==> config.mk <==
export PLATFORM = ihp-sg13g2
export DESIGN_NAME = xbar_arbiter_flat
export DESIGN_NICKNAME = d
export VERILOG_FILES = /design/src/rtl/xbar_arbiter_if.sv /design/src/rtl/xbar_arbiter.sv /design/src/flat_wrapper.sv
export SDC_FILE = /design/constraint.sdc
export NUM_CORES = 1
export LEC_CHECK = 0
export BUFFER_PORTS_ARGS = -buffer_cell sg13g2_buf_4
export CAP_MARGIN = 20
export CORE_MARGIN = 20
export CORE_UTILIZATION = 35
export CTS_BUF_LIST = sg13g2_buf_2
export DETAILED_ROUTE_END_ITERATION = 10
export SYNTH_ARGS = -nofsm -noshare
export SYNTH_HDL_FRONTEND = slang
export SYNTH_SLANG_ARGS = --single-unit
==> constraint.sdc <==
create_clock -name clk_i -period 2.6 [get_ports clk_i]
set_input_delay 0.52 -clock clk_i [delete_from_list [all_inputs] [get_ports clk_i]]
set_output_delay 0.52 -clock clk_i [all_outputs]
set_load 0.02 [all_outputs]
==> src/rtl/xbar_arbiter_if.sv <==
// Handshake bundle between packet sources, downstream outputs and xbar_arbiter.
// The slave modport is the arbiter's view; master is the source/sink side.
interface xbar_arbiter_if #(
   parameter int unsigned NUM_INPUT  = 4,
   parameter int unsigned NUM_OUTPUT = 4
);
   localparam int unsigned IW = $clog2(NUM_INPUT);
   localparam int unsigned OW = $clog2(NUM_OUTPUT);

   logic [NUM_INPUT-1:0]       req_valid_i;
   logic [NUM_INPUT*OW-1:0]    req_dest_i;
   logic [NUM_INPUT-1:0]       req_last_i;
   logic [NUM_INPUT-1:0]       req_ready_o;
   logic [NUM_OUTPUT*IW-1:0]   select_vector_o;
   logic [NUM_OUTPUT-1:0]      out_valid_o;
   logic [NUM_OUTPUT-1:0]      out_ready_i;
   logic [NUM_OUTPUT-1:0]      timeout_o;

   modport slave (
      input  req_valid_i, req_dest_i, req_last_i, out_ready_i,
      output req_ready_o, select_vector_o, out_valid_o, timeout_o
   );

   modport master (
      output req_valid_i, req_dest_i, req_last_i, out_ready_i,
      input  req_ready_o, select_vector_o, out_valid_o, timeout_o
   );
endinterface

==> src/rtl/xbar_arbiter.sv <==
// Per-output round-robin packet arbiter; grants are held for a whole packet.
// Optional stall timeout is enabled by defining XBAR_ARB_TIMEOUT_EN.
module xbar_arbiter #(
   parameter int unsigned NUM_INPUT      = 4,
   parameter int unsigned NUM_OUTPUT     = 4,
   parameter int unsigned TIMEOUT_CYCLES = 64
) (
   input logic           clk_i,
   input logic           rst_i,
   xbar_arbiter_if.slave bus
);
   localparam int unsigned IW = $clog2(NUM_INPUT);
   localparam int unsigned OW = $clog2(NUM_OUTPUT);

   typedef enum logic {
      ST_IDLE = 1'b0,
      ST_BUSY = 1'b1
   } state_e;

   state_e          state_q [NUM_OUTPUT];
   state_e          state_d [NUM_OUTPUT];
   logic [IW-1:0]   owner_q [NUM_OUTPUT];
   logic [IW-1:0]   owner_d [NUM_OUTPUT];
   logic [IW-1:0]   ptr_q   [NUM_OUTPUT];
   logic [IW-1:0]   ptr_d   [NUM_OUTPUT];

   logic [OW-1:0]           dest [NUM_INPUT];
   logic [NUM_OUTPUT-1:0]   out_valid;
   logic [NUM_OUTPUT-1:0]   xfer;
   logic [NUM_OUTPUT-1:0]   found;
   logic [NUM_INPUT-1:0]    req_ready;
   logic [NUM_OUTPUT*IW-1:0] select;

`ifdef XBAR_ARB_TIMEOUT_EN
   localparam int unsigned SW = $clog2(TIMEOUT_CYCLES + 1);
   logic [SW-1:0]         stall_q [NUM_OUTPUT];
   logic [SW-1:0]         stall_d [NUM_OUTPUT];
   logic [NUM_OUTPUT-1:0] timeout_q;
   logic [NUM_OUTPUT-1:0] timeout_d;
`endif

   function automatic logic [IW-1:0] wrap_idx(input logic [IW-1:0] p, input int unsigned k);
      return IW'((32'(p) + k) % NUM_INPUT);
   endfunction

   always_comb begin
      for (int unsigned i = 0; i < NUM_INPUT; i++) begin
         dest[i] = bus.req_dest_i[i*OW +: OW];
      end
   end

   // Beat handshake is combinational from the owner's request; suppressed in reset.
   always_comb begin
      out_valid = '0;
      xfer      = '0;
      req_ready = '0;
      for (int unsigned o = 0; o < NUM_OUTPUT; o++) begin
         if (state_q[o] == ST_BUSY && !rst_i) begin
            out_valid[o] = bus.req_valid_i[owner_q[o]] && (dest[owner_q[o]] == OW'(o));
            xfer[o]      = out_valid[o] && bus.out_ready_i[o];
            if (xfer[o]) begin
               req_ready[owner_q[o]] = 1'b1;
            end
         end
      end
   end

   always_comb begin
      found = '0;
      for (int unsigned o = 0; o < NUM_OUTPUT; o++) begin
         state_d[o] = state_q[o];
         owner_d[o] = owner_q[o];
         ptr_d[o]   = ptr_q[o];
`ifdef XBAR_ARB_TIMEOUT_EN
         stall_d[o]   = stall_q[o];
         timeout_d[o] = 1'b0;
`endif
         if (state_q[o] == ST_IDLE) begin
            for (int unsigned k = 1; k <= NUM_INPUT; k++) begin
               if (!found[o] && bus.req_valid_i[wrap_idx(ptr_q[o], k)] &&
                   dest[wrap_idx(ptr_q[o], k)] == OW'(o)) begin
                  found[o]   = 1'b1;
                  owner_d[o] = wrap_idx(ptr_q[o], k);
                  state_d[o] = ST_BUSY;
`ifdef XBAR_ARB_TIMEOUT_EN
                  stall_d[o] = '0;
`endif
               end
            end
         end else if (xfer[o] && bus.req_last_i[owner_q[o]]) begin
            state_d[o] = ST_IDLE;
            ptr_d[o]   = owner_q[o];
`ifdef XBAR_ARB_TIMEOUT_EN
         end else if (xfer[o]) begin
            stall_d[o] = '0;
         end else if (stall_q[o] == SW'(TIMEOUT_CYCLES - 1)) begin
            // Release happens on the edge that completes the TIMEOUT_CYCLES-th idle BUSY cycle.
            state_d[o]   = ST_IDLE;
            ptr_d[o]     = owner_q[o];
            timeout_d[o] = 1'b1;
         end else begin
            stall_d[o] = stall_q[o] + 1'b1;
`endif
         end
      end
   end

   always_ff @(posedge clk_i) begin
      if (rst_i) begin
         for (int unsigned o = 0; o < NUM_OUTPUT; o++) begin
            state_q[o] <= ST_IDLE;
            owner_q[o] <= '0;
            ptr_q[o]   <= IW'(NUM_INPUT - 1);
`ifdef XBAR_ARB_TIMEOUT_EN
            stall_q[o] <= '0;
`endif
         end
`ifdef XBAR_ARB_TIMEOUT_EN
         timeout_q <= '0;
`endif
      end else begin
         for (int unsigned o = 0; o < NUM_OUTPUT; o++) begin
            state_q[o] <= state_d[o];
            owner_q[o] <= owner_d[o];
            ptr_q[o]   <= ptr_d[o];
`ifdef XBAR_ARB_TIMEOUT_EN
            stall_q[o] <= stall_d[o];
`endif
         end
`ifdef XBAR_ARB_TIMEOUT_EN
         timeout_q <= timeout_d;
`endif
      end
   end

   always_comb begin
      select = '0;
      for (int unsigned o = 0; o < NUM_OUTPUT; o++) begin
         select[o*IW +: IW] = owner_q[o];
      end
   end

   assign bus.select_vector_o = select;
   assign bus.out_valid_o     = out_valid;
   assign bus.req_ready_o     = req_ready;
`ifdef XBAR_ARB_TIMEOUT_EN
   assign bus.timeout_o = timeout_q;
`else
   assign bus.timeout_o = '0;
`endif
endmodule

==> src/flat_wrapper.sv <==
// flat-port wrapper written by rule: the top's interface ports become plain ports
module xbar_arbiter_flat 
#(
   parameter int unsigned NUM_INPUT      = 4,
   parameter int unsigned NUM_OUTPUT     = 4,
   parameter int unsigned TIMEOUT_CYCLES = 64
)
  (clk_i, rst_i, bus_req_valid_i, bus_req_dest_i, bus_req_last_i, bus_out_ready_i, bus_req_ready_o, bus_select_vector_o, bus_out_valid_o, bus_timeout_o);
  xbar_arbiter_if #(.NUM_INPUT(NUM_INPUT), .NUM_OUTPUT(NUM_OUTPUT)) bus_i ();
  input logic clk_i;
  input logic rst_i;
  input wire logic [$bits(bus_i.req_valid_i)-1:0] bus_req_valid_i;
  input wire logic [$bits(bus_i.req_dest_i)-1:0] bus_req_dest_i;
  input wire logic [$bits(bus_i.req_last_i)-1:0] bus_req_last_i;
  input wire logic [$bits(bus_i.out_ready_i)-1:0] bus_out_ready_i;
  output wire logic [$bits(bus_i.req_ready_o)-1:0] bus_req_ready_o;
  output wire logic [$bits(bus_i.select_vector_o)-1:0] bus_select_vector_o;
  output wire logic [$bits(bus_i.out_valid_o)-1:0] bus_out_valid_o;
  output wire logic [$bits(bus_i.timeout_o)-1:0] bus_timeout_o;
  assign bus_i.req_valid_i = bus_req_valid_i;
  assign bus_i.req_dest_i = bus_req_dest_i;
  assign bus_i.req_last_i = bus_req_last_i;
  assign bus_i.out_ready_i = bus_out_ready_i;
  assign bus_req_ready_o = bus_i.req_ready_o;
  assign bus_select_vector_o = bus_i.select_vector_o;
  assign bus_out_valid_o = bus_i.out_valid_o;
  assign bus_timeout_o = bus_i.timeout_o;
  xbar_arbiter #(.NUM_INPUT(NUM_INPUT), .NUM_OUTPUT(NUM_OUTPUT), .TIMEOUT_CYCLES(TIMEOUT_CYCLES)) u_core (.clk_i(clk_i), .rst_i(rst_i), .bus(bus_i));
endmodule
==> results of run 1 <==
flip-flops by register name (all words and copies together) (netlist names):
| signal | count |
|---|---|
| u_core.ptr_q | 8 |
| u_core.state_q | 4 |
| u_core.owner_q | 8 |
cells in the final DEF (no fill, tap or decap):
cell type / count
a21o_1: 1
a21oi_1: 19
a221oi_1: 11
a22oi_1: 7
and2_1: 11
and3_1: 6
and3_2: 1
buf_1: 8
buf_2: 5
buf_4: 37
dfrbpq_1: 20
inv_1: 20
mux2_1: 2
mux4_1: 8
nand2_1: 15
nand2_2: 1
nand2b_1: 8
nand3_1: 19
nand3b_1: 14
nand4_1: 8
nor2_1: 19
nor2b_1: 10
nor3_1: 10
nor3_2: 1
nor4_1: 6
o21ai_1: 24
or3_1: 2
or4_1: 1
tiehi: 20
tielo: 4
worst max-delay path by stage:
stage | endpoint | cells past startpoint
after floorplan | bus_out_valid_o[1] | 5
after global placement | bus_out_valid_o[2] | 6
after detailed placement | bus_out_valid_o[2] | 6
after CTS | bus_out_valid_o[2] | 6
after global routing | bus_out_valid_o[2] | 6
final | bus_out_valid_o[2] | 6
cells in the mapped netlist (all sizes together), types with 10 or more instances:
master	instances
o21ai	24
dfrbpq	20
inv	20
a21oi	19
buf	19
nand3	19
nor2	19
nand2	16
nand3b	14
a221oi	11
and2	11
nor3	11
nor2b	10
through the flow:
step / setup slack, ns / cell area, sq um / hold WS (ns) / total power (uW) / instances
3_3_place_gp: 0.599 / 4100 / 0.323 / 603 / 313
5_1_grt: 0.445 / 4140 / 0.369 / 737 / 318
6_report: 0.566 / 4140 / 0.340 / 706 / 318
3_5_place_dp: 0.584 / 4100 / 0.319 / 604 / 313
4_1_cts: 0.572 / 4140 / 0.340 / 710 / 318
2_1_floorplan: 0.885 / 3670 / 0.293 / 548 / 287
worst max-delay path: stages:
cell	delay [ns]
buf_4	0.07
buf_1	0.14
nand3b_1	0.27
mux4_1	0.31
nor2b_1	0.08
buf_4	0.12
layer usage:
layer | track usage (%) | share of wire (%)
Metal5 | 0 | 0
Metal3 | 9.31 | 46
Metal2 | 14.3 | 51
Metal4 | 0 | 2.4
report_power, final:
part           switching, uW  internal, uW
clock network           68.5          38.5
registers               19.3           417
logic                   82.4          80.1
kinds of logic after synthesis:
logic type | count (synthesis) | share of synthesized area, %
buffers and inverters | 39 | 7.96
muxes | 10 | 9.71
DFF | 20 | 27.9
and+or+nand+nor | 132 | 35.8
AOI/OAI and AO/OA | 62 | 18.2
other | 2 | 0.413
cell type report:
cell class                 count  area (sq um)
tie                           24           174
timing repair buffer          45           595
inverter                      20           109
clock buffer                   5          45.4
sequential                    20           980
fill                         614          5290
multi-input combinational    204          2240
==> out/qor.yml, run 1 <==
postCtsSetupRepairBufs: 0
ys_types: 31
finalSetupViolations: 0
num_vias: 2042
drt-wirelength-per-cell_microns: 25.8
firstDrtPassIters: 4
holdPathEnd: "u_core.state_q[2]$_SDFF_PP0_"
dr_wl_metal4_microns: 196
run_status: "finished clean"
num_antenna_cells: 0
cts_buffers: 5
cts_tree: "done"
die_area_sq_um: 19700
tap-cell-count: 0
layout-drive-gt1-share_pct: 14.2
grt_max_degree: 9
critPathMaxFanout: 7
start_util_pct: 37.2
post-route-drc-count: 0
wl_microns: 8190
period_share_pct: 78.2
antenna_found_initial: 0
worstSetupStartpointType: "input pin"
cts_buffer_depth: 2
fin_setup_tns_ns: 0
ys_seq_area_share_pct: 27.9
total_leakage_power_uw: 0.347
crit_required_ns: 2.08
route.metal3.wl_microns: 3790
min_period_ns: 2.03
crit_arrival_ns: 1.51
rsz0062_at_grt: "no"
ys_seq_elements: 20
holdBufCountCts: 0
maxSlewHeadroom_pct: 86.3
drt_iter0_markers: 219
yosys_most_used_dff: "dfrbpq_1"
r2r_end: "u_core.ptr_q[0][1]$_SDFFE_PP1P_"
yosysWarnings: 1
syn_area_per_cell_sq_um: 13.3
syn_inst: 265
cts_resized: 0
ir_drop_mv: 1.21
crit_start: "bus_req_valid_i[3]"
synthDominantCellAreaShare_pct: 27.9
grt_pass1_vias: 2009
path_clk_slew_ns: 0.07
clk_latency_ns: 0.19
maxCapViolCount: 0
nets: 342
grt_first_pass_wirelength_microns: 12800
htreeDepth: 2
path_class: "input pin to output pin"
globalplace.congestion: 0.497
core-area_sq_um: 9430
clock.fmax_ghz: 0.492
die_height_microns: 140
clock-sinks: 20
reg2reg_slack_ns: 1.36
die_x_microns: 140
finalHoldViolations: 0
yosys.area.top_type: "dfrbpq_1"
skew_ns: 0.00934
port-buffer-count: 37
grtUsageTotal_pct: 5.75
avgViaCountPerCell: 6.42
num_rows: 25
yosys-top-cells-area: "dfrbpq_1 28%, mux4_1 8.7%, o21ai_1 6.2%"
syn_area_sq_um: 3510
drv_fanout: 0
post-route-util_pct: 43.9
dp_hpwl_microns: 6690
hold_class: "register to register"
p_per_area_nw_per_um2: 171
drtAntennaViolNets: 0
cp-end-kind: "output pin"
timing.rr.start: "u_core.owner_q[0][0]$_SDFFE_PP0P_"
ff2ff_path_depth: 5
hold_start: "u_core.state_q[2]$_SDFF_PP0_"
metal2Wirelength_microns: 4200
syn_to_final_growth_pct: 17.9
clock-root-buffer: "buf_2"
grt_overflow: 0
slew_viol_final: 0
tightest_slew_ns: 0.343
whs_path_depth: 2
ios: 42
Power figures use the tool's default switching activity.
==> run 2: changes to the inputs <==
Settings changed: ABC_AREA set to 1.
Clock period 2.6 ns to 1.7 ns, I/O delays scaled along.
==> run 2 against run 1 <==
Net effect: the flow now finishes with violations (negative setup slack); critical path depth rose by 5; largest cell class unchanged; hold slack got worse by 0.026 ns; global-route usage increased by 0.41 points; die area rose by 22%; sequential power grew 55%; first-iteration DRC count fell by 33%; final cell count rose by 69%; total power rose by 77%; clock skew decreased by 0.0090 ns; count of clock-buffer cells in the layout stayed put; worst setup slack got worse by 0.57 ns.
==> out/qor.yml, run 2 <==
globalplace.congestion: 0.521  # +4.9%
combinationalPowerShare_pct: 33.0  # +10 points
cts_tree: "done"
grt_max_degree: 9  # unchanged
finalHoldViolations: 0  # unchanged
holdBufCountCts: 0  # unchanged
synth_commonest_cells: "134 x nand2_1, 62 x nand3_1, 46 x inv_1"
p_total_uw: 1250  # +77%
syn_area_sq_um: 4620  # +32%
post-route-util_pct: 44.2  # +0.30 points
num_antenna_cells: 0  # unchanged
start_util_pct: 36.8  # -0.47 points
worstSetupStartpointType: "input pin"
crit_required_ns: 1.36  # -0.72 ns
drv_fanout: 0  # unchanged
skew_ns: 0.000362  # -0.00898 ns
clock-root-buffer: "buf_2"
syn_inst: 448  # +69%
firstDrtPassIters: 4  # unchanged
period_share_pct: 100
avgViaCountPerCell: 5.69  # -11%
yosys.area.top_type: "dfrbpq_1"
total_leakage_power_uw: 0.459  # +32%
run_status: "finished, violations left"
slew_viol_final: 0  # unchanged
maxSlewHeadroom_pct: 88.0  # +1.7 points
syn_to_final_growth_pct: 20.3
p_per_area_nw_per_um2: 225  # +32%
cts_buffer_depth: 2  # unchanged
die_area_sq_um: 24000  # +22%
preCtsSetupSlack_ns: 0.0282  # -0.556 ns
layout_commonest_cell: "nand2_1"
crit_arrival_ns: 1.36  # -0.15 ns
cp-end-kind: "output pin"
antenna_found_initial: 0  # unchanged
ir_drop_mv: 8.37  # +590%
wl_microns: 11500  # +40%
setup_ws_ns: -0.00180  # -0.568 ns
rsz0062_at_grt: "yes"
drtAntennaViolNets: 0  # unchanged
yosysMostFrequentCell: "nand2_1"
finalSetupViolations: 1  # +1
path_clk_slew_ns: 0.06  # about the same
hold_class: "register to register"
core-area_sq_um: 12600  # +33%
switching_power_uw: 366  # +120%
internal_power_uw: 884  # +65%
dp_cells: 496  # +58%
syn_area_per_cell_sq_um: 10.3  # -22%
switching_share_pct: 29.3  # +5.2 points
drt-wirelength-per-cell_microns: 21.4  # -17%
post-route-drc-count: 0  # unchanged
yosys_most_used_dff: "dfrbpq_1"
maxCapViolCount: 0  # unchanged
grt_first_pass_wirelength_microns: 17200  # +34%
yosysWarnings: 1  # unchanged
ios: 42  # unchanged
htreeDepth: 2  # unchanged
yosys-top-cells-area: "dfrbpq_1 21%, nand2_1 21%, nand3_1 12%"
critPathMaxFanout: 4  # -3
tap-cell-count: 0  # unchanged
reg_top3: "u_core.owner_q: 8 flops, u_core.ptr_q: 8 flops, u_core.state_q: 4 flops"
clock-sinks: 20  # unchanged
power_frac_seq_pct: 53.9  # -7.9 points
p_clk_share_pct: 13.1  # -2.1 points
finalNonFillerCells: 536  # +69%
cts_buffers: 5  # unchanged
ys_seq_area_share_pct: 21.2  # -6.7 points
grtUsageTotal_pct: 6.17  # +0.41 points
num_vias: 3052  # +49%
port-buffer-count: 37  # unchanged
ys_types: 33  # +6.5%
clk_latency_ns: 0.19  # about the same
dp_hpwl_microns: 9270  # +39%
layout-drive-gt1-share_pct: 21.3  # +7.1 points
synthDominantCellAreaShare_pct: 21.2  # -6.7 points
die_x_microns: 155  # +11%
grt_pass1_vias: 2850  # +42%
final_cell_mix: "122 x nand2_1, 62 x nand3_1, 42 x buf_1"
tightest_slew_ns: 0.300  # -0.0425 ns
grt_overflow: 0  # unchanged
min_period_ns: 1.70
nets: 560  # +64%
clock.fmax_ghz: 0.588
num_rows: 29  # +16%
ys_seq_elements: 20  # unchanged
violations: "negative setup slack"
drt_iter0_markers: 147  # -33%
fillerInstances: 837  # +36%
path_class: "input pin to output pin"
die_height_microns: 155  # +11%
-- run 2: changes by cell type after synthesis, sizes merged, moves of 10 or more --
| cell | before | now |
|---|---|---|
| a221oi | 11 | 0 |
| nor2 | 19 | 38 |
| nand2 | 16 | 143 |
| nand3b | 14 | 4 |
| nand3 | 19 | 62 |
| inv | 20 | 52 |
-- run 2: worst paths after layout --
path / end / start / depth (start not counted) / slack (ns)
max: bus_req_ready_o[1] / bus_req_dest_i[0] / 11 / -0.002
min: u_core.state_q[0]$_SDFF_PP0_ / u_core.state_q[0]$_SDFF_PP0_ / 2 / 0.31
max reg2reg: u_core.owner_q[0][5]$_SDFFE_PP0P_ / u_core.ptr_q[2][0]$_SDFFE_PP1P_ / 9 / 0.32
min reg2reg: u_core.state_q[0]$_SDFF_PP0_ / u_core.state_q[0]$_SDFF_PP0_ / 2 / 0.31
-- run 2: cell families after synthesis --
group	Yosys count	synth area share, %
AOI/OAI and AO/OA	57	11.9
xor gates and xnor gates	5	1.57
buffers and inverters	72	12.6
DFF	20	21.2
muxes	1	0.393
other	2	0.314
and+or+nand+nor	291	52.0
-- run 2: critical path, stage by stage --
cell and delay [ns]:
buf_4 0.07, inv_1 0.08, nand2_1 0.08, a21oi_1 0.09, nand4_1 0.13, nor2b_1 0.14
nand2_2 0.11, nor2b_1 0.09, a21oi_2 0.04, nand3_1 0.07, buf_4 0.12
-- run 2: metal layers --
metal | global-route usage [%] | wire length [microns] | vias up
Metal1 | - | - | 1604
Metal2 | 14.1 | 5640 | 1339
Metal3 | 10.5 | 5210 | 109
Metal4 | 0.443 | 651 | 0
Metal5 | 0 | 0 | -
-- run 2: layout make-up --
type	instances	area (sq um)	area share [%]
clock buffers	5	45.4	0.816
flip-flops and latches	20	994	17.9
inverters	52	330	5.94
repair buffers	81	878	15.8
multi-input cells	354	3140	56.4
tie cells	24	174	3.13
-- run 2: per-stage QoR --
| step | TNS, ns | instance area [sq um] | hold WS (ns) |
|---|---|---|---|
| 2_1_floorplan | 0 | 4780 | 0.279 |
| 3_3_place_gp | 0 | 5100 | 0.297 |
| 3_5_place_dp | 0 | 5100 | 0.299 |
| 4_1_cts | 0 | 5200 | 0.316 |
| 5_1_grt | -0.277 | 5560 | 0.322 |
| 6_report | -0.00180 | 5560 | 0.314 |
-- run 2: power groups by stage --
| stage | combinational (uW) | sequential [uW] | clock [uW] |
|---|---|---|---|
| global placement | 348 | 678 | 0 |
| detailed placement | 351 | 679 | 0 |
| global route | 451 | 676 | 188 |
| floorplan | 239 | 679 | 0 |
| CTS | 356 | 673 | 171 |
| finish | 412 | 675 | 164 |
-- run 2: timing repair --
action | CTS | global route
endpoints found under the setup margin | 4 | 4
setup buffers | 1 | 35
gates resized for setup | 16 | 33
endpoints found under the hold margin | 0 | 0
pin swaps | 1 | 20
==> run 3: changes to the inputs <==
Clock period 1.7 ns to 2.1 ns, I/O delays scaled along.
==> run 3 against run 2 <==
Net effect: the run now ends clean; hold slack worse by 0.0024 ns; sequential cell count did not move; combinational power fell by 30%; clock skew about the same; count of clock-buffer cells in the layout unchanged; die area unchanged; sequential share of layout area increased by 1.3 points; via count decreased by 3.8%; register-to-register slack better by 0.38 ns; final cell count decreased by 7.8%; largest cell class unchanged.
==> out/qor.yml, run 3 (synthesized netlist as in run 2, its figures left out) <==
run_status: "finished clean"
grt_max_degree: 9  # unchanged
hold_class: "register to register"
syn_to_final_growth_pct: 10.6
crit_buf_inv: 4  # +1
max_stage_delay_ns: 0.24  # +0.10 ns
worstSetupStartpointType: "register"
grtUsageTotal_pct: 6.12  # -0.050 points
clock.fmax_ghz: 0.527
hold_start: "u_core.state_q[0]$_SDFF_PP0_"
crit_required_ns: 1.68  # +0.32 ns
final_cell_mix: "134 x nand2_1, 62 x nand3_1, 46 x inv_1"
ios: 42  # unchanged
port-buffer-count: 37  # unchanged
clock-sinks: 20  # unchanged
path_cells: "inv_1 -> nor2_2 -> inv_1 -> o21ai_1 -> nor3_1 -> or2_1 -> nor2_2 -> nand2_1 -> inv_1 -> nand2_1 -> nand3_1 -> buf_4"
drt-wirelength-per-cell_microns: 21.6  # +0.87%
period_share_pct: 90.4
grt_pass1_vias: 2860  # +0.35%
timing.rr.start: "u_core.ptr_q[3][0]$_SDFFE_PP1P_"
finalInstanceArea_sq_um: 5110  # -8.0%
globalplace.congestion: 0.534  # +2.4%
whs_path_depth: 2  # unchanged
maxCapViolCount: 0  # unchanged
min_period_ns: 1.90
slew_viol_final: 0  # unchanged
skew_ns: 0.000302  # -0.0000594 ns
htreeDepth: 2  # unchanged
grt_busiest_layer: "Metal2"
cts_tree: "done"
multi_input_area_sq_um: 3060  # -2.3%
fillerInstances: 863  # +3.1%
drt_iter0_markers: 142  # -3.4%
reg2reg_slack_ns: 0.70  # +0.38 ns
nets: 518  # -7.5%
tap-cell-count: 0  # unchanged
antenna_found_initial: 0  # unchanged
grt_first_pass_wirelength_microns: 17000  # -1.0%
path_clk_slew_ns: 0.06  # about the same
path_class: "register to output pin"
cts_buffers: 5  # unchanged
dp_hpwl_microns: 9230  # -0.44%
ir_drop_mv: 1.82  # -78%
holdBufCountCts: 0  # unchanged
drtAntennaViolNets: 0  # unchanged
crit_arrival_ns: 1.48  # +0.12 ns
clock-root-buffer: "buf_2"
tightest_slew_ns: 0.306  # +0.00596 ns
post-route-drc-count: 0  # unchanged
cts_buffer_depth: 2  # unchanged
total_leakage_power_uw: 0.480  # +4.6%
r2r_end: "u_core.owner_q[0][7]$_SDFFE_PP0P_"
ff2ff_path_depth: 9  # unchanged
num_rows: 29  # unchanged
wl_microns: 10700  # -7.0%
path_delay_family: "simple AND/OR/NAND/NOR gates"
layout_commonest_cell: "nand2_1"
die_area_sq_um: 24000  # unchanged
drv_fanout: 0  # unchanged
metal3_usage_pct: 10.5  # -0.073 points
p_per_area_nw_per_um2: 187  # -17%
metal4_usage_pct: 0.0963  # -0.35 points
cp-end-kind: "output pin"
finalSetupViolations: 0  # -1
cp_slowest_cell: "dfrbpq_1"
grt_overflow: 0  # unchanged
die_x_microns: 155  # unchanged
clk_latency_ns: 0.20  # about the same
reg_top3: "u_core.owner_q: 8 flops, u_core.ptr_q: 8 flops, u_core.state_q: 4 flops"
avgViaCountPerCell: 5.94  # +4.4%
finalHoldViolations: 0  # unchanged
start_util_pct: 36.8  # unchanged
rsz0062_at_grt: "no"
layout-drive-gt1-share_pct: 14.8  # -6.5 points
grt_util_metal2_pct: 14.4  # +0.21 points
die_height_microns: 155  # unchanged
firstDrtPassIters: 5  # +1
num_antenna_cells: 0  # unchanged
dpl_cell_area_sq_um: 5050  # -1.0%
path_common_cell: "inv_1"
core-area_sq_um: 12600  # unchanged
regArea_sq_um: 980  # -1.5%
fin_setup_tns_ns: 0  # +0.00180 ns
maxSlewHeadroom_pct: 87.8  # -0.24 points
num_vias: 2936  # -3.8%
critPathMaxFanout: 5  # +1
holdPathEnd: "u_core.state_q[0]$_SDFF_PP0_"
run 3: final cells by class:
| class | instances | area share [%] |
|---|---|---|
| clock buffer | 5 | 0.887 |
| timing repair buffer | 39 | 10.8 |
| inverter | 52 | 5.82 |
| sequential | 20 | 19.2 |
| multi-input combinational | 354 | 59.9 |
| tie | 24 | 3.41 |
run 3: routing by layer:
layer	vias up	wire length [microns]
Metal2	1318	5100
Metal4	0	494
Metal3	95	5090
Metal1	1523	-
Metal5	-	0
run 3: worst register-to-register path, stage by stage, from the launching register on:
cell      delay [ns]
dfrbpq_1        0.30
xor2_1          0.32
nand3_1         0.17
nand2_2         0.07
nor2_2          0.06
nand3_1         0.06
nand2b_2        0.09
nor2b_1         0.09
nand2_2         0.07
a21oi_2         0.06
run 3: timing repair:
item | in CTS | in global routing
setup buffers | 0 | 0
gates resized for setup | 0 | 4
setup endpoints to repair | 0 | 4
run 3: per-stage QoR:
stage               power (uW)  util [%]  std cells  worst slack, ns  hold slack (ns)
finish                     958      40.7        494            0.202            0.312
global route              1010      40.7        494           0.0143            0.343
CTS                        958      40.5        494            0.121            0.318
detailed placement         830      40.2        489            0.194            0.300
global placement           830      40.2        489            0.205            0.295
floorplan                  743         -        470            0.363            0.279
run 3: worst max path at each step:
| stage | from | to | slack [ns] | cells after the start |
|---|---|---|---|---|
| 2_1_floorplan | bus_req_dest_i[1] | bus_req_ready_o[0] | 0.36 | 10 |
| 3_3_place_gp | bus_req_dest_i[2] | bus_req_ready_o[2] | 0.21 | 11 |
| 3_5_place_dp | bus_req_dest_i[4] | bus_req_ready_o[3] | 0.19 | 11 |
| 4_1_cts | u_core.owner_q[0][4]$_SDFFE_PP0P_ | bus_req_ready_o[3] | 0.12 | 12 |
| 5_1_grt | u_core.owner_q[0][5]$_SDFFE_PP0P_ | bus_req_ready_o[3] | 0.01 | 12 |
| 6_report | u_core.owner_q[0][4]$_SDFFE_PP0P_ | bus_req_ready_o[3] | 0.20 | 12 |
run 3: report_power, final:
group / switching [uW] / total (uW) / internal (uW)
clock network: 80.6 / 128 / 47.4
registers: 20.5 / 543 / 523
logic: 171 / 287 / 116
total: 272 / 958 / 686
